File: src/rtl/fp_op_arbiter.sv
// Round-robin front end that shares one fixed-latency FP operator between NREQ requesters.
// A tag pipe follows each issued operation so its result returns to the requester that issued it.
module fp_op_arbiter #(
    parameter int NX   = 8,
    parameter int NM   = 23,
    parameter int NREQ = 4,
    parameter int LAT  = 3
) (
    input  logic                  clk,
    input  logic                  rst,
    input  logic                  flush,
    input  logic [NREQ-1:0]       req_valid,
    output logic [NREQ-1:0]       req_ready,
    input  logic [NREQ*(NX+NM+1)-1:0] req_a,
    input  logic [NREQ*(NX+NM+1)-1:0] req_b,
    output logic                  fpu_valid,
    output logic [NX+NM:0]        fpu_a,
    output logic [NX+NM:0]        fpu_b,
    input  logic [NX+NM:0]        fpu_res,
    output logic [NREQ-1:0]       rsp_valid,
    output logic [NX+NM:0]        rsp_data,
    output logic                  busy
);
    localparam int N  = NX + NM + 1;
    localparam int OW = $clog2(NREQ);

    logic [OW-1:0]   rr_q, rr_d;
    logic            fpu_valid_q, fpu_valid_d;
    logic [N-1:0]    fpu_a_q, fpu_a_d;
    logic [N-1:0]    fpu_b_q, fpu_b_d;
    logic [NREQ-1:0] rsp_valid_q, rsp_valid_d;
    logic [N-1:0]    rsp_data_q, rsp_data_d;
    logic [LAT:0]    tag_vld_q, tag_vld_d;
    logic [OW-1:0]   tag_own_q [0:LAT];
    logic [OW-1:0]   tag_own_d [0:LAT];

    logic            found;
    logic            hs;
    logic [OW-1:0]   gnt_idx;
    logic [NREQ-1:0] grant;
    logic [N-1:0]    sel_a, sel_b;

    // Rotating priority scan starting at the round-robin pointer.
    always_comb begin
        int idx;
        found   = 1'b0;
        gnt_idx = '0;
        idx     = 0;
        for (int k = 0; k < NREQ; k++) begin
            idx = int'(rr_q) + k;
            if (idx >= NREQ) begin
                idx = idx - NREQ;
            end
            if (!found && req_valid[OW'(idx)]) begin
                found   = 1'b1;
                gnt_idx = OW'(idx);
            end
        end
        hs    = found && !flush && !rst;
        grant = '0;
        if (hs) begin
            grant[gnt_idx] = 1'b1;
        end
        sel_a = req_a[int'(gnt_idx)*N +: N];
        sel_b = req_b[int'(gnt_idx)*N +: N];
    end

    always_comb begin
        rr_d        = rr_q;
        fpu_valid_d = hs;
        fpu_a_d     = fpu_a_q;
        fpu_b_d     = fpu_b_q;
        if (hs) begin
            rr_d    = (gnt_idx == OW'(NREQ - 1)) ? '0 : gnt_idx + OW'(1);
            fpu_a_d = sel_a;
            fpu_b_d = sel_b;
        end

        tag_vld_d[0] = hs;
        tag_own_d[0] = gnt_idx;
        for (int k = 1; k <= LAT; k++) begin
            tag_vld_d[k] = tag_vld_q[k-1];
            tag_own_d[k] = tag_own_q[k-1];
        end
        if (flush) begin
            tag_vld_d = '0;
        end

        // The last tag stage lines up with the FP unit result for that operation.
        rsp_valid_d = '0;
        rsp_data_d  = rsp_data_q;
        if (tag_vld_q[LAT] && !flush) begin
            rsp_valid_d[tag_own_q[LAT]] = 1'b1;
            rsp_data_d                  = fpu_res;
        end
    end

    always_ff @(posedge clk or posedge rst) begin
        if (rst) begin
            rr_q        <= '0;
            fpu_valid_q <= 1'b0;
            fpu_a_q     <= '0;
            fpu_b_q     <= '0;
            rsp_valid_q <= '0;
            rsp_data_q  <= '0;
            tag_vld_q   <= '0;
            for (int k = 0; k <= LAT; k++) begin
                tag_own_q[k] <= '0;
            end
        end else begin
            rr_q        <= rr_d;
            fpu_valid_q <= fpu_valid_d;
            fpu_a_q     <= fpu_a_d;
            fpu_b_q     <= fpu_b_d;
            rsp_valid_q <= rsp_valid_d;
            rsp_data_q  <= rsp_data_d;
            tag_vld_q   <= tag_vld_d;
            for (int k = 0; k <= LAT; k++) begin
                tag_own_q[k] <= tag_own_d[k];
            end
        end
    end

    assign req_ready = grant;
    assign fpu_valid = fpu_valid_q;
    assign fpu_a     = fpu_a_q;
    assign fpu_b     = fpu_b_q;
    assign rsp_valid = rsp_valid_q;
    assign rsp_data  = rsp_data_q;
    assign busy      = |tag_vld_q;
endmodule

File: config.mk
export PLATFORM = asap7
export DESIGN_NAME = fp_op_arbiter
export DESIGN_NICKNAME = d
export VERILOG_FILES = /design/src/rtl/fp_op_arbiter.sv
export SDC_FILE = /design/constraint.sdc
export NUM_CORES = 1
export LEC_CHECK = 0
export BUFFER_PORTS_ARGS = -buffer_cell BUFx2_ASAP7_75t_R
export CAP_MARGIN = 20
export CORE_MARGIN = 0.5
export CORE_UTILIZATION = 40
export CORNER = TC
export CTS_CLUSTER_SIZE = 25
export DETAILED_ROUTE_END_ITERATION = 16
export HOLD_SLACK_MARGIN = 8.0
export PLACE_DENSITY = 0.73
export REMOVE_ABC_BUFFERS = 1
export SLEW_MARGIN = 10
export SYNTH_ARGS = -nofsm -noshare
export SYNTH_HDL_FRONTEND = slang
export SYNTH_SLANG_ARGS = --single-unit
File: constraint.sdc
# times in ps, capacitances in fF
create_clock -name clk -period 447 [get_ports clk]
set_clock_uncertainty 15 [all_clocks]
set_input_delay 44.7 -clock clk [delete_from_list [all_inputs] [get_ports clk]]
set_output_delay 44.7 -clock clk [all_outputs]
set_load 2 [all_outputs]
Word-level counts from Yosys, hierarchy flattened
Index checks and enable logic that the tools add are counted.
{ "word_totals": {"regBits": 115, "input_bits": 295, "output_inout_bits": 106, "elab_cells": 80} }
{ "op_classes": {"n_addsub": 8, "order_cmp": 12, "eq_ne": 1, "shifts": 2, "n_mux": 32, "n_reduce_logical": 14} }
{ "op_table": {"columns": ["cell", "count"], "rows": [
  ["variable part select 128 x 8 -> 32 bit", 2],
  ["2-to-1 mux 2 bit", 9],
  ["< comparator 2 x 4 -> 1 bit (second input constant)", 4],
  ["2-to-1 mux 1 bit", 14],
  ["2-to-1 mux 4 bit", 3],
  [">= comparator 3 bit (second input constant)", 3],
  ["binary-select mux 1 bit (select 2 bit)", 4],
  ["logical AND 1 bit", 8],
  ["subtractor 2 x 1 -> 2 bit (second input constant)", 4],
  ["adder 2 x 2 -> 3 bit (second input constant)", 2],
  ["< comparator 2 x 3 -> 1 bit (second input constant)", 2],
  ["logical NOT 1 bit", 5],
  ["demux 1 bit (select 2 bit)", 2],
  [">= comparator 2 x 1 -> 1 bit (second input constant)", 2],
  ["OR reduction 4 bit", 1],
  ["adder 2 x 1 -> 3 bit (second input constant)", 1],
  [">= comparator 2 x 3 -> 1 bit (second input constant)", 1],
  ["adder 2 x 1 -> 2 bit (second input constant)", 1],
  ["equality test 2 bit (second input constant)", 1]
]} }

Depth between registers and ports, before layout
Gate-level depths: netlist of run 1.
{ "logic_depth": {"depth_word": 20, "mapped_depth": 8, "ltp_nobuf": 6} }

Least setup slack after synthesis of run 1
OpenSTA, ideal clock, no wires.
{ "synth_timing": {"path_type": "register to output", "start": "register rr_q[1]", "end": "output req_ready[1]", "arrival_time_ps": 246.7, "required_time_ps": 387.3, "path_slack_ps": 140.6, "stages_incl_launch_ff": 8, "n_path_buf": 2, "path_cell_list": "DFFASRHQNx1 > OAI21x1 > AO221x1 > OA21x2 > INVx2 > BUFx3 > BUFx3 > AND3x1"} }
{ "synth_between": {"elab_chain_cells": 20, "elab_cells_between_ends": 49, "cone_classes": "add/sub: 7; order compare: 6; mux: 27; reduce/logical: 9"} }
{ "synth_rtl": {"columns": ["element", "line_no", "text"], "rows": [
  ["start: declaration", "27", "logic [OW-1:0] rr_q, rr_d;"],
  ["start signal: assignment", "111", "rr_q <= rr_d;"],
  ["parallel branches: the longest is 14 deep, another holds adder 2 x 1 -> 3 bit", null, null],
  ["2-to-1 mux 2 bit (*)", "54", "if (!found && req_valid[OW'(idx)]) begin"],
  ["named net gnt_idx[0]", "39", "logic [OW-1:0] gnt_idx;"],
  ["< comparator 2 x 3 -> 1 bit (implied by the code) or >= comparator 2 x 1 -> 1 bit (tied branches)", "62", "grant[gnt_idx] = 1'b1;"],
  ["logical AND 1 bit (implied by the code)", "62", null],
  ["2-to-1 mux 1 bit (implied by the code)", "62", null],
  ["demux 1 bit (select 2 bit) (*)", "62", null],
  ["2-to-1 mux 4 bit (*)", "61", "if (hs) begin"],
  ["end: declaration", "13", "output logic [NREQ-1:0] req_ready,"]
]} }
Mark *: on every way through the listed nets, which the timed path passes. The select of a mux whose other input is x is not followed.

Worst setup path after layout of run 1
{ "layout_timing": {"start": "register rr_q[1]", "end": "register fpu_a_q[8] (netlist: fpu_a[8])"} }
{ "layout_between": {"elab_chain_cells": 17, "elab_cells_between_ends": 44, "cone_classes": "add/sub: 7; order compare: 4; shift: 1; mux: 24; reduce/logical: 8"} }
{ "layout_rtl": {"columns": ["element", "line_no", "text"], "rows": [
  ["parallel branches: the longest is 17 deep, another holds adder 2 x 1 -> 3 bit", null, null],
  ["end signal: assignment", "113", "fpu_a_q <= fpu_a_d;"],
  ["end: declaration", "29", "logic [N-1:0] fpu_a_q, fpu_a_d;"]
]} }
Several ways; the timed one is not identified. The select of a mux whose other input is x is not followed.
A chain may end at the register's enable or synchronous reset.

==> summary.txt, run 1 <==
Pwr
  • Psw: 654.4 uW
  • Power density cells: 11280 nW/um^2
  • Portion of total power attributed to sequential cells: 0.300
  • Switching share of power: 0.3664
  • Proportion of power drawn by the clock network: 0.192
  • P_int: 1132 uW
  • Lkg Pwr: 0.1146 uW
  • Power consumption: 1786 uW
  • Share of power burned in combinational logic: 0.508
  • Maximum resistive drop on vdd: 0.005571 V

Worst setup path
  • Worst Path Required: 496 ps
  • FF-to-FF Start: rr_q[1]
  • Number of cell instances on the worst register-to-register path: 6
  • Launching element type of the critical path: register
  • Highest cell delay on the worst timing path: 93 ps
  • Arrival time worst endpoint: 473 ps
  • Critical path, cell by cell: INVx1 > AO21x1 > AO211x2 > AO221x1 > OA211x2 > BUFx2
  • RR Endpoint: fpu_a[8]
  • Max Fanout on Critical Path: 64
  • Endpoint class of the critical path: register
  • Setup CP Type: reg -> reg
  • Worst path slowest cell: AO211x2_ASAP7_75t_R
  • Crit path launch: rr_q[1]
  • Register-to-register setup slack: 22 ps

Placed design
  • HPWL reported at the end of detailed placement: 2.264 mm
  • Setup slack after placement: 69.01 ps
  • Final weighted congestion of routability-driven global placement: 0.5939
  • IO Port Bufs: 400
  • Cell Count Post-Placement: 1370

Worst hold path
  • Hold-critical path depth: 3
  • Destination of the worst hold path: tag_vld_q[3]
  • Critical hold path startpoint: flush
  • Path category of the worst min-delay check: in -> reg

Routing
  • Routed wirelength normalized by instance count: 2.160 um
  • Average via count per standard cell: 6.956
  • Residual antenna-violating net count after detailed routing: 0
  • Number of vias in the routed layout: 11100
  • 1st-iter DRT viols: 277
  • Final WL: 3.447 mm
  • Remaining routing DRC violations: 0
  • Detailed-routing iteration count for the pre-antenna-repair pass: 4

Synthesis
  • Adder-cell share of the synthesized area: 0
  • Cells after synthesis: 802
  • Library cell with the largest summed area after synthesis: DFFASRHQNx1_ASAP7_75t_R
  • Register bit total from synthesis: 114
  • Top-area cell type share of the netlist area: 0.4066
  • Basic-gate share of the synthesized area counting and, or, nand and nor cells: 0.1517
  • Complex-gate fraction of the synthesized area: 0.3284
  • Count of synthesis-stage warnings from yosys: 1
  • Cell area after synthesis: 106.3 sq um
  • Number of distinct standard cells referenced by the synthesized netlist: 25
  • Average cell area after synthesis: 0.1325 sq um
  • XOR/XNOR share of the synthesized area: 0.001509
  • Largest family of logic cells by synthesized area: compound AO/OA/AOI/OAI gates
  • Fraction of the yosys area taken by sequential cells: 0.4066
  • Top area cells in the synthesized netlist: DFFASRHQNx1_ASAP7_75t_R, OA211x2_ASAP7_75t_R, AO221x1_ASAP7_75t_R

Floorplanning
  • Core area: 263.3 sq um
  • Height of the die: 17.30 um
  • Total number of placement rows: 60
  • Num ports: 401
  • Initial standard-cell utilization of the core: 0.4036
  • Overall die area: 299.3 sq um
  • Horizontal extent of the die: 17.30 um

Cells and area
  • Total of fill cells in the finished design: 1384
  • Antenna Cells: 0
  • Layout net count: 1758
  • Layout area overhead: 49.05%
  • Commonest cells after routing, fill and taps aside: BUFx2_ASAP7_75t_R, OA211x2_ASAP7_75t_R, INVx1_ASAP7_75t_R, DFFASRHQNx1_ASAP7_75t_R, TIEHIx1_ASAP7_75t_R
  • Most frequent standard cell in the layout excluding fill and tap cells: BUFx2_ASAP7_75t_R
  • Post-layout instance count excluding filler cells: 1596
  • Layout cell share with drive strength beyond 1: 0.5962

Timing
  • Unrepaired setup endpoints after global routing: no
  • Setup WS post-layout: 22.50 ps
  • Count of pins over their slew limit: 0
  • Total count of hold-check failures in the final report: 0
  • Clock period minus final worst setup slack: 424.5 ps
  • Maximum clock frequency: 2356 MHz
  • Final number of setup-violating endpoints: 0
  • Transition at the pin with the smallest max-transition slack: 279.7 ps
  • Period Utilization, post-route: 0.9497
  • Rel. slew slack: 0.1258
  • Total negative slack for setup checks: 0 ps

Clock tree
  • Post-CTS Setup Inserts: 0
  • Number of gates resized after CTS: 0
  • CTS root buf: BUFx4_ASAP7_75t_R
  • Number of sinks handled by clock tree synthesis: 114
  • Bufs on Longest Clock Path: 2
  • Number of H-tree branching levels: 4
  • Post-CTS Hold Fix Bufs: 193
  • TritonCTS buffer count: 17
  • Clock transition at the registers of the reported paths: 16 ps
  • Worst-Skew Late Latency: 84 ps
  • CTS tree: done

Global route
  • Wire length of the first global-routing pass: 5.297 mm
  • Routing layer with the top usage in global route: M2
  • Via count of the first global-routing pass: 10600
  • Total congestion overflow: 0
  • Pin count of the biggest net entering global routing: 69
  • GR Util All Layers: 0.1370
  • GR Layer Usage M2: 0.2948
  • Fraction of M3 tracks used by global routing: 0.2761
  • M4 Resource Use GR: 0.06257

Flow run
  • Max-Cap Viols: 0

Outcome
  • Outcome: complete, no violations
-- cell usage after synthesis --
cell type / n
OR4x1_ASAP7_75t_R: 1
OA211x2_ASAP7_75t_R: 128
AO22x1_ASAP7_75t_R: 1
NAND2x1_ASAP7_75t_R: 67
OR3x1_ASAP7_75t_R: 32
AND3x1_ASAP7_75t_R: 8
AND2x2_ASAP7_75t_R: 64
AO211x2_ASAP7_75t_R: 1
TIEHIx1_ASAP7_75t_R: 1
OAI21x1_ASAP7_75t_R: 1
OR2x2_ASAP7_75t_R: 4
AO21x1_ASAP7_75t_R: 66
OA21x2_ASAP7_75t_R: 35
AOI221x1_ASAP7_75t_R: 2
INVx2_ASAP7_75t_R: 1
AOI21x1_ASAP7_75t_R: 1
XNOR2x2_ASAP7_75t_R: 1
BUFx6f_ASAP7_75t_R: 8
NOR2x1_ASAP7_75t_R: 7
BUFx3_ASAP7_75t_R: 3
AND4x1_ASAP7_75t_R: 1
DFFASRHQNx1_ASAP7_75t_R: 114
INVx1_ASAP7_75t_R: 118
AO221x1_ASAP7_75t_R: 66
BUFx2_ASAP7_75t_R: 71
-- critical path: cells and delay by family (launching register included) --
family                 cells  cell delay (ps)
AOI/OAI and AO/OA          4              206
buffers and inverters      2               49
DFF                        1               82
-- metal layers --
| layer | wire, um | share of wire |
|---|---|---|
| M5 | 148 | 0.043 |
| M6 | 0 | 0 |
| M2 | 1072 | 0.31 |
| M4 | 590 | 0.17 |
| M3 | 1635 | 0.47 |
| M7 | 0 | 0 |
-- flip-flops by register name (all words and copies together), names as in the netlist --
register	cells
tag_own_d	6
rr_q	2
fpu_b	32
tag_own_q	2
fpu_a	32
rsp_data	32
tag_vld_q	4
rsp_valid	4
-- stage by stage --
stage	utilization	hold WS, ps	instance area (sq um)
after CTS	0.6013	8.602	158.3
after detailed placement	0.5276	32.15	138.9
after global routing	0.6016	8.397	158.4
after global placement	0.5276	31.78	138.9
after floorplan	-	25.05	104.6
final	0.6016	11.47	158.4
-- layout make-up --
cell class,instances,area [sq um],area share
Multi-Input combinational cell,486,51.22,0.3234
Timing Repair Buffer,611,44.91,0.2835
Sequential cell,114,43.22,0.2728
Inverter,119,5.249,0.03314
Tie cell,114,4.986,0.03148
Clock buffer,20,3.922,0.02476
Tap cell,120,3.499,0.02209
Clock inverter,12,1.400,0.008837
-- worst max path at each step --
stage                   endpoint  slack (ps)
finish                  fpu_a[8]          22
floorplan           req_ready[1]        -199
global route            fpu_a[8]          18
global placement       fpu_b[10]          73
detailed placement      fpu_a[9]          69
CTS                 req_ready[0]          40
-- kinds of logic after synthesis --
logic type / after synthesis
other: 1
AND/OR/NAND/NOR: 184
flip-flops: 114
XOR/XNOR: 1
AO/OA/AOI/OAI: 301
buffers and inverters: 201
-- power groups by stage --
| stage | sequential, uW | clock (uW) | combinational (uW) |
|---|---|---|---|
| 2_1_floorplan | 533 | 0 | 540 |
| 3_3_place_gp | 539 | 0 | 789 |
| 3_5_place_dp | 541 | 0 | 793 |
| 4_1_cts | 536 | 347 | 898 |
| 5_1_grt | 543 | 356 | 943 |
| 6_report | 537 | 343 | 907 |
(Power assumes the default switching activity.)
==> run 2, diff against run 1 <==
CORE_UTILIZATION = 49   (was 40)
PLACE_DENSITY = 0.85   (was 0.73)
==> run 2 against run 1 <==
  * Clock-buffer cell count is 4 higher
  * Final cell count is 0.94% lower
  * Setup slack worse by 5.5 ps
  * Largest power group unchanged
  * Fmax is 1.3% lower
==> summary.txt, run 2 (synthesized netlist as in run 1, its figures left out) <==
Outcome
  • Outcome: complete, no violations

Clock tree
  • Bufs on Longest Clock Path: 2
  • Worst-Skew Late Latency: 82 ps
  • Number of sinks handled by clock tree synthesis: 114
  • Clock transition at the registers of the reported paths: 14 ps
  • Number of H-tree branching levels: 4
  • CTS root buf: BUFx4_ASAP7_75t_R
  • TritonCTS buffer count: 17
  • CTS tree: done

Timing
  • Count of pins over their slew limit: 0
  • Total count of hold-check failures in the final report: 0
  • Unrepaired setup endpoints after global routing: no
  • Rel. slew slack: 0.2931
  • Transition at the pin with the smallest max-transition slack: 226.2 ps
  • Period Utilization, post-route: 0.9620
  • Final number of setup-violating endpoints: 0
  • Final worst hold slack: 10.06 ps
  • Clock period minus final worst setup slack: 430.0 ps
  • Maximum clock frequency: 2325 MHz

Routing
  • Residual antenna-violating net count after detailed routing: 0
  • 1st-iter DRT viols: 234
  • Average via count per standard cell: 7.142
  • Final WL: 3.520 mm
  • Remaining routing DRC violations: 0
  • Detailed-routing iteration count for the pre-antenna-repair pass: 4
  • Routed wirelength normalized by instance count: 2.226 um
  • Number of vias in the routed layout: 11290

Worst hold path
  • Path category of the worst min-delay check: in -> reg

Pwr
  • Lkg Pwr: 0.1149 uW
  • Power density cells: 11330 nW/um^2
  • Maximum resistive drop on vdd: 0.004993 V
  • Power consumption: 1788 uW

Cells and area
  • Most frequent standard cell in the layout excluding fill and tap cells: BUFx2_ASAP7_75t_R
  • Layout net count: 1756
  • Layout cell share with drive strength beyond 1: 0.5954
  • Commonest cells after routing, fill and taps aside: BUFx2_ASAP7_75t_R, OA211x2_ASAP7_75t_R, INVx1_ASAP7_75t_R, DFFASRHQNx1_ASAP7_75t_R, TIEHIx1_ASAP7_75t_R
  • Layout area overhead: 48.50%
  • Post-layout instance count excluding filler cells: 1581
  • Post-route cell area: 157.8 sq um
  • Antenna Cells: 0

Global route
  • Pin count of the biggest net entering global routing: 90
  • Total congestion overflow: 0
  • GR Util All Layers: 0.1674
  • Wire length of the first global-routing pass: 5.241 mm
  • Via count of the first global-routing pass: 10480

Floorplanning
  • Horizontal extent of the die: 15.73 um
  • Height of the die: 15.73 um
  • Core area: 213.4 sq um
  • Total number of placement rows: 54
  • Overall die area: 247.3 sq um
  • Initial standard-cell utilization of the core: 0.4981
  • Num ports: 401

Worst setup path
  • Worst Path Required: 387 ps
  • Launching element type of the critical path: register
  • Arrival time worst endpoint: 370 ps
  • Endpoint class of the critical path: primary output
  • Setup CP Type: reg -> out
  • Max Fanout on Critical Path: 68

Placed design
  • Final weighted congestion of routability-driven global placement: 0.5971
  • Cell Count Post-Placement: 1355
  • IO Port Bufs: 400
  • HPWL reported at the end of detailed placement: 2.261 mm
  • Total placed instance area: 138.6 sq um

Flow run
  • Max-Cap Viols: 0
## run 2: cell types whose count changed in the layout (fill, tap and decap cells not counted)
cell / delta
BUFx10_ASAP7_75t_R: +2
BUFx2_ASAP7_75t_R: +3
BUFx3_ASAP7_75t_R: -8
BUFx4_ASAP7_75t_R: +1
BUFx6f_ASAP7_75t_R: +4
CKINVDCx5p33_ASAP7_75t_R: -1
INVx3_ASAP7_75t_R: +4
INVx4_ASAP7_75t_R: -3
INVx5_ASAP7_75t_R: -2
INVx6_ASAP7_75t_R: -3
## run 2: stage by stage
| step | setup TNS, ps | utilization | setup WS (ps) |
|---|---|---|---|
| 6_report | 0 | 0.7396 | 16.97 |
| 5_1_grt | 0 | 0.7396 | 1.163 |
| 4_1_cts | 0 | 0.7368 | 1.473 |
| 3_5_place_dp | 0 | 0.6494 | 77.94 |
| 3_3_place_gp | 0 | 0.6494 | 85.94 |
| 2_1_floorplan | -13149 | - | -199.4 |
## run 2: cell type report
class                   instances  area [sq um]
fillers                      1014         55.55
multi-input cells             486         51.22
repair buffers                609         44.96
flip-flops and latches        114         43.22
inverters                     119         5.249
tie cells                     114         4.986
clock buffers                  24         4.476
well taps                     108         3.149
clock inverters                 7        0.5540
## run 2: worst max-delay path: stages, from the launching register on
cell	delay, ps
DFFASRHQNx1_ASAP7_75t_R	81
INVx1_ASAP7_75t_R	28
NAND2x1_ASAP7_75t_R	23
OA21x2_ASAP7_75t_R	27
BUFx4_ASAP7_75t_R	58
AND3x1_ASAP7_75t_R	41
BUFx2_ASAP7_75t_R	22
## run 2: layer usage
| layer | share of wire | wire (um) | GRT usage | vias up |
|---|---|---|---|---|
| M1 | - | - | - | 4029 |
| M2 | 0.27 | 964 | 0.3441 | 5697 |
| M3 | 0.49 | 1708 | 0.3423 | 1305 |
| M4 | 0.19 | 652 | 0.08201 | 257 |
| M5 | 0.055 | 194 | 0.05368 | 4 |
| M6 | 0 | 0 | 0 | 0 |
| M7 | 0 | 0 | 0 | - |
## run 2: path summary, 6_finish.rpt
path	endpoint	slack [ps]	cells past startpoint	from
max in group asynchronous	fpu_b[23]	325	5	rst
min in group asynchronous	rsp_data[11]	19	5	rst
max reg2reg	fpu_a[17]	54	7	rr_q[0]
max	req_ready[2]	17	6	rr_q[1]
min	tag_vld_q[2]	10	3	flush
min reg2reg	tag_own_d[0]	29	1	tag_own_d[2]
## run 2: power breakdown
part	leakage [uW]	switching, uW	internal [uW]	total [uW]
Clock	0.00718	130	210	340
Sequential	0.0209	83.1	458	542
Combinational	0.0867	430	476	906
Total	0.115	644	1140	1790
## run 2: timing repair
action,CTS,global route
gates resized for setup,0,1
hold buffers,187,8
endpoints found under the hold margin,122,8
setup endpoints to repair,0,2
setup buffers,0,0
==> run 3, diff against run 2 <==
PLACE_DENSITY = 0.83   (was 0.85)
==> run 3 against run 2 <==
  * Setup slack lost 2.5 ps
  * Via count shrank 2.3%
  * Final area grew 0.20%
  * Critical path depth is the same
  * Register-to-register slack lost 24 ps
  * Sequential share of layout area shrank 0.056 points
==> summary.txt, run 3 (synthesized netlist as in run 1, its figures left out) <==
Outcome
  • Outcome: complete, no violations

Cells and area
  • Most frequent standard cell in the layout excluding fill and tap cells: BUFx2_ASAP7_75t_R
  • Antenna Cells: 0
  • Layout cell share with drive strength beyond 1: 0.5946
  • Layout area overhead: 48.80%
  • Post-layout instance count excluding filler cells: 1578
  • Final core area utilization: 0.7412
  • Total of fill cells in the finished design: 1013
  • Post-route cell area: 158.1 sq um
  • Commonest cells after routing, fill and taps aside: BUFx2_ASAP7_75t_R, OA211x2_ASAP7_75t_R, INVx1_ASAP7_75t_R, DFFASRHQNx1_ASAP7_75t_R, TIEHIx1_ASAP7_75t_R
  • Area of all sequential standard cells: 43.22 sq um
  • Total area of multi-input combinational cells: 51.22 sq um
  • Layout net count: 1753

Timing
  • Period Utilization, post-route: 0.9675
  • Final number of setup-violating endpoints: 0
  • Total negative slack for setup checks: 0 ps
  • Final worst hold slack: 9.530 ps
  • Unrepaired setup endpoints after global routing: no
  • Count of pins over their slew limit: 0
  • Rel. slew slack: 0.2015
  • Transition at the pin with the smallest max-transition slack: 255.5 ps
  • Clock period minus final worst setup slack: 432.5 ps
  • Maximum clock frequency: 2312 MHz
  • Total count of hold-check failures in the final report: 0

Global route
  • Pin count of the biggest net entering global routing: 69
  • GR Util All Layers: 0.1637
  • Via count of the first global-routing pass: 10470
  • Wire length of the first global-routing pass: 5.137 mm
  • Total congestion overflow: 0

Worst setup path
  • Worst Path Required: 387 ps
  • Max Fanout on Critical Path: 68
  • Launching element type of the critical path: register
  • Setup CP Type: reg -> out
  • Arrival time worst endpoint: 373 ps
  • Endpoint class of the critical path: primary output

Pwr
  • Power density cells: 11510 nW/um^2
  • Lkg Pwr: 0.1156 uW
  • Maximum resistive drop on vdd: 0.006231 V

Placed design
  • Total placed instance area: 138.6 sq um
  • Cell Count Post-Placement: 1355
  • Final weighted congestion of routability-driven global placement: 0.5875
  • IO Port Bufs: 400
  • HPWL reported at the end of detailed placement: 2.246 mm

Clock tree
  • Worst-Skew Late Latency: 83 ps
  • Post-CTS Setup Inserts: 0
  • Number of sinks handled by clock tree synthesis: 114
  • Clock transition at the registers of the reported paths: 14 ps
  • Bufs on Longest Clock Path: 2
  • Number of H-tree branching levels: 4
  • CTS tree: done
  • CTS root buf: BUFx4_ASAP7_75t_R
  • TritonCTS buffer count: 17

Floorplanning
  • Overall die area: 247.3 sq um
  • Height of the die: 15.73 um
  • Horizontal extent of the die: 15.73 um
  • Num ports: 401
  • Total number of placement rows: 54
  • Initial standard-cell utilization of the core: 0.4981
  • Core area: 213.4 sq um

Worst hold path
  • Path category of the worst min-delay check: in -> reg

Routing
  • Routed wirelength normalized by instance count: 2.165 um
  • Final WL: 3.417 mm
  • Average via count per standard cell: 6.992
  • 1st-iter DRT viols: 330
  • Remaining routing DRC violations: 0
  • Residual antenna-violating net count after detailed routing: 0
  • Detailed-routing iteration count for the pre-antenna-repair pass: 4
  • Number of vias in the routed layout: 11030

Flow run
  • Max-Cap Viols: 0
[run 3: power by group]
group / switching [uW] / internal [uW] / total (uW)
Sequential: 81.6 / 459 / 540
Combinational: 430 / 480 / 909
Clock: 129 / 242 / 371
Total: 640 / 1180 / 1820
[run 3: path summary, 6_finish.rpt]
check / start / to / slack, ps / depth (start not counted)
max in group asynchronous: rst / fpu_b[6] / 244 / 6
hold reg to reg: tag_own_d[5] / tag_own_d[3] / 28 / 1
setup / recovery: rr_q[1] / req_ready[0] / 15 / 6
min in group asynchronous: rst / fpu_b[29] / 25 / 5
setup reg to reg: rr_q[1] / fpu_a[29] / 30 / 7
hold / removal: flush / tag_vld_q[3] / 10 / 3
[run 3: area by class of cell]
cell class                 count  share of cell area
clock inverter                 4            0.002213
multi-input combinational    486              0.3239
sequential                   114              0.2733
timing repair buffer         606              0.2830
clock buffer                  27             0.03301
tap                          108             0.01992
inverter                     119             0.03319
tie                          114             0.03153
[run 3: per-layer routing]
layer	track usage	vias to the layer above	routed length, um
M7	0	-	0
M6	0	0	0
M5	0.06163	0	197
M4	0.07898	237	639
M3	0.3331	1196	1662
M2	0.3314	5578	917
M1	-	4023	-
[run 3: repair_timing]
item	4_1_cts	5_1_grt
endpoints found under the setup margin	0	2
hold endpoints to repair	143	11
hold buffers	186	6
resized for setup	0	1
[run 3: per-stage QoR]
step                worst slack (ps)  power, uW
floorplan                     -199.4       1074
global placement               75.65       1326
detailed placement             71.14       1334
CTS                            4.149       1807
global route                   3.781       1871
finish                         14.51       1821
[run 3: critical path, stage by stage (launching register included)]
cell and delay [ps]:
DFFASRHQNx1_ASAP7_75t_R 80, INVx1_ASAP7_75t_R 28, NAND2x1_ASAP7_75t_R 23, OA21x2_ASAP7_75t_R 27
BUFx4_ASAP7_75t_R 62, AND3x1_ASAP7_75t_R 40, BUFx2_ASAP7_75t_R 22
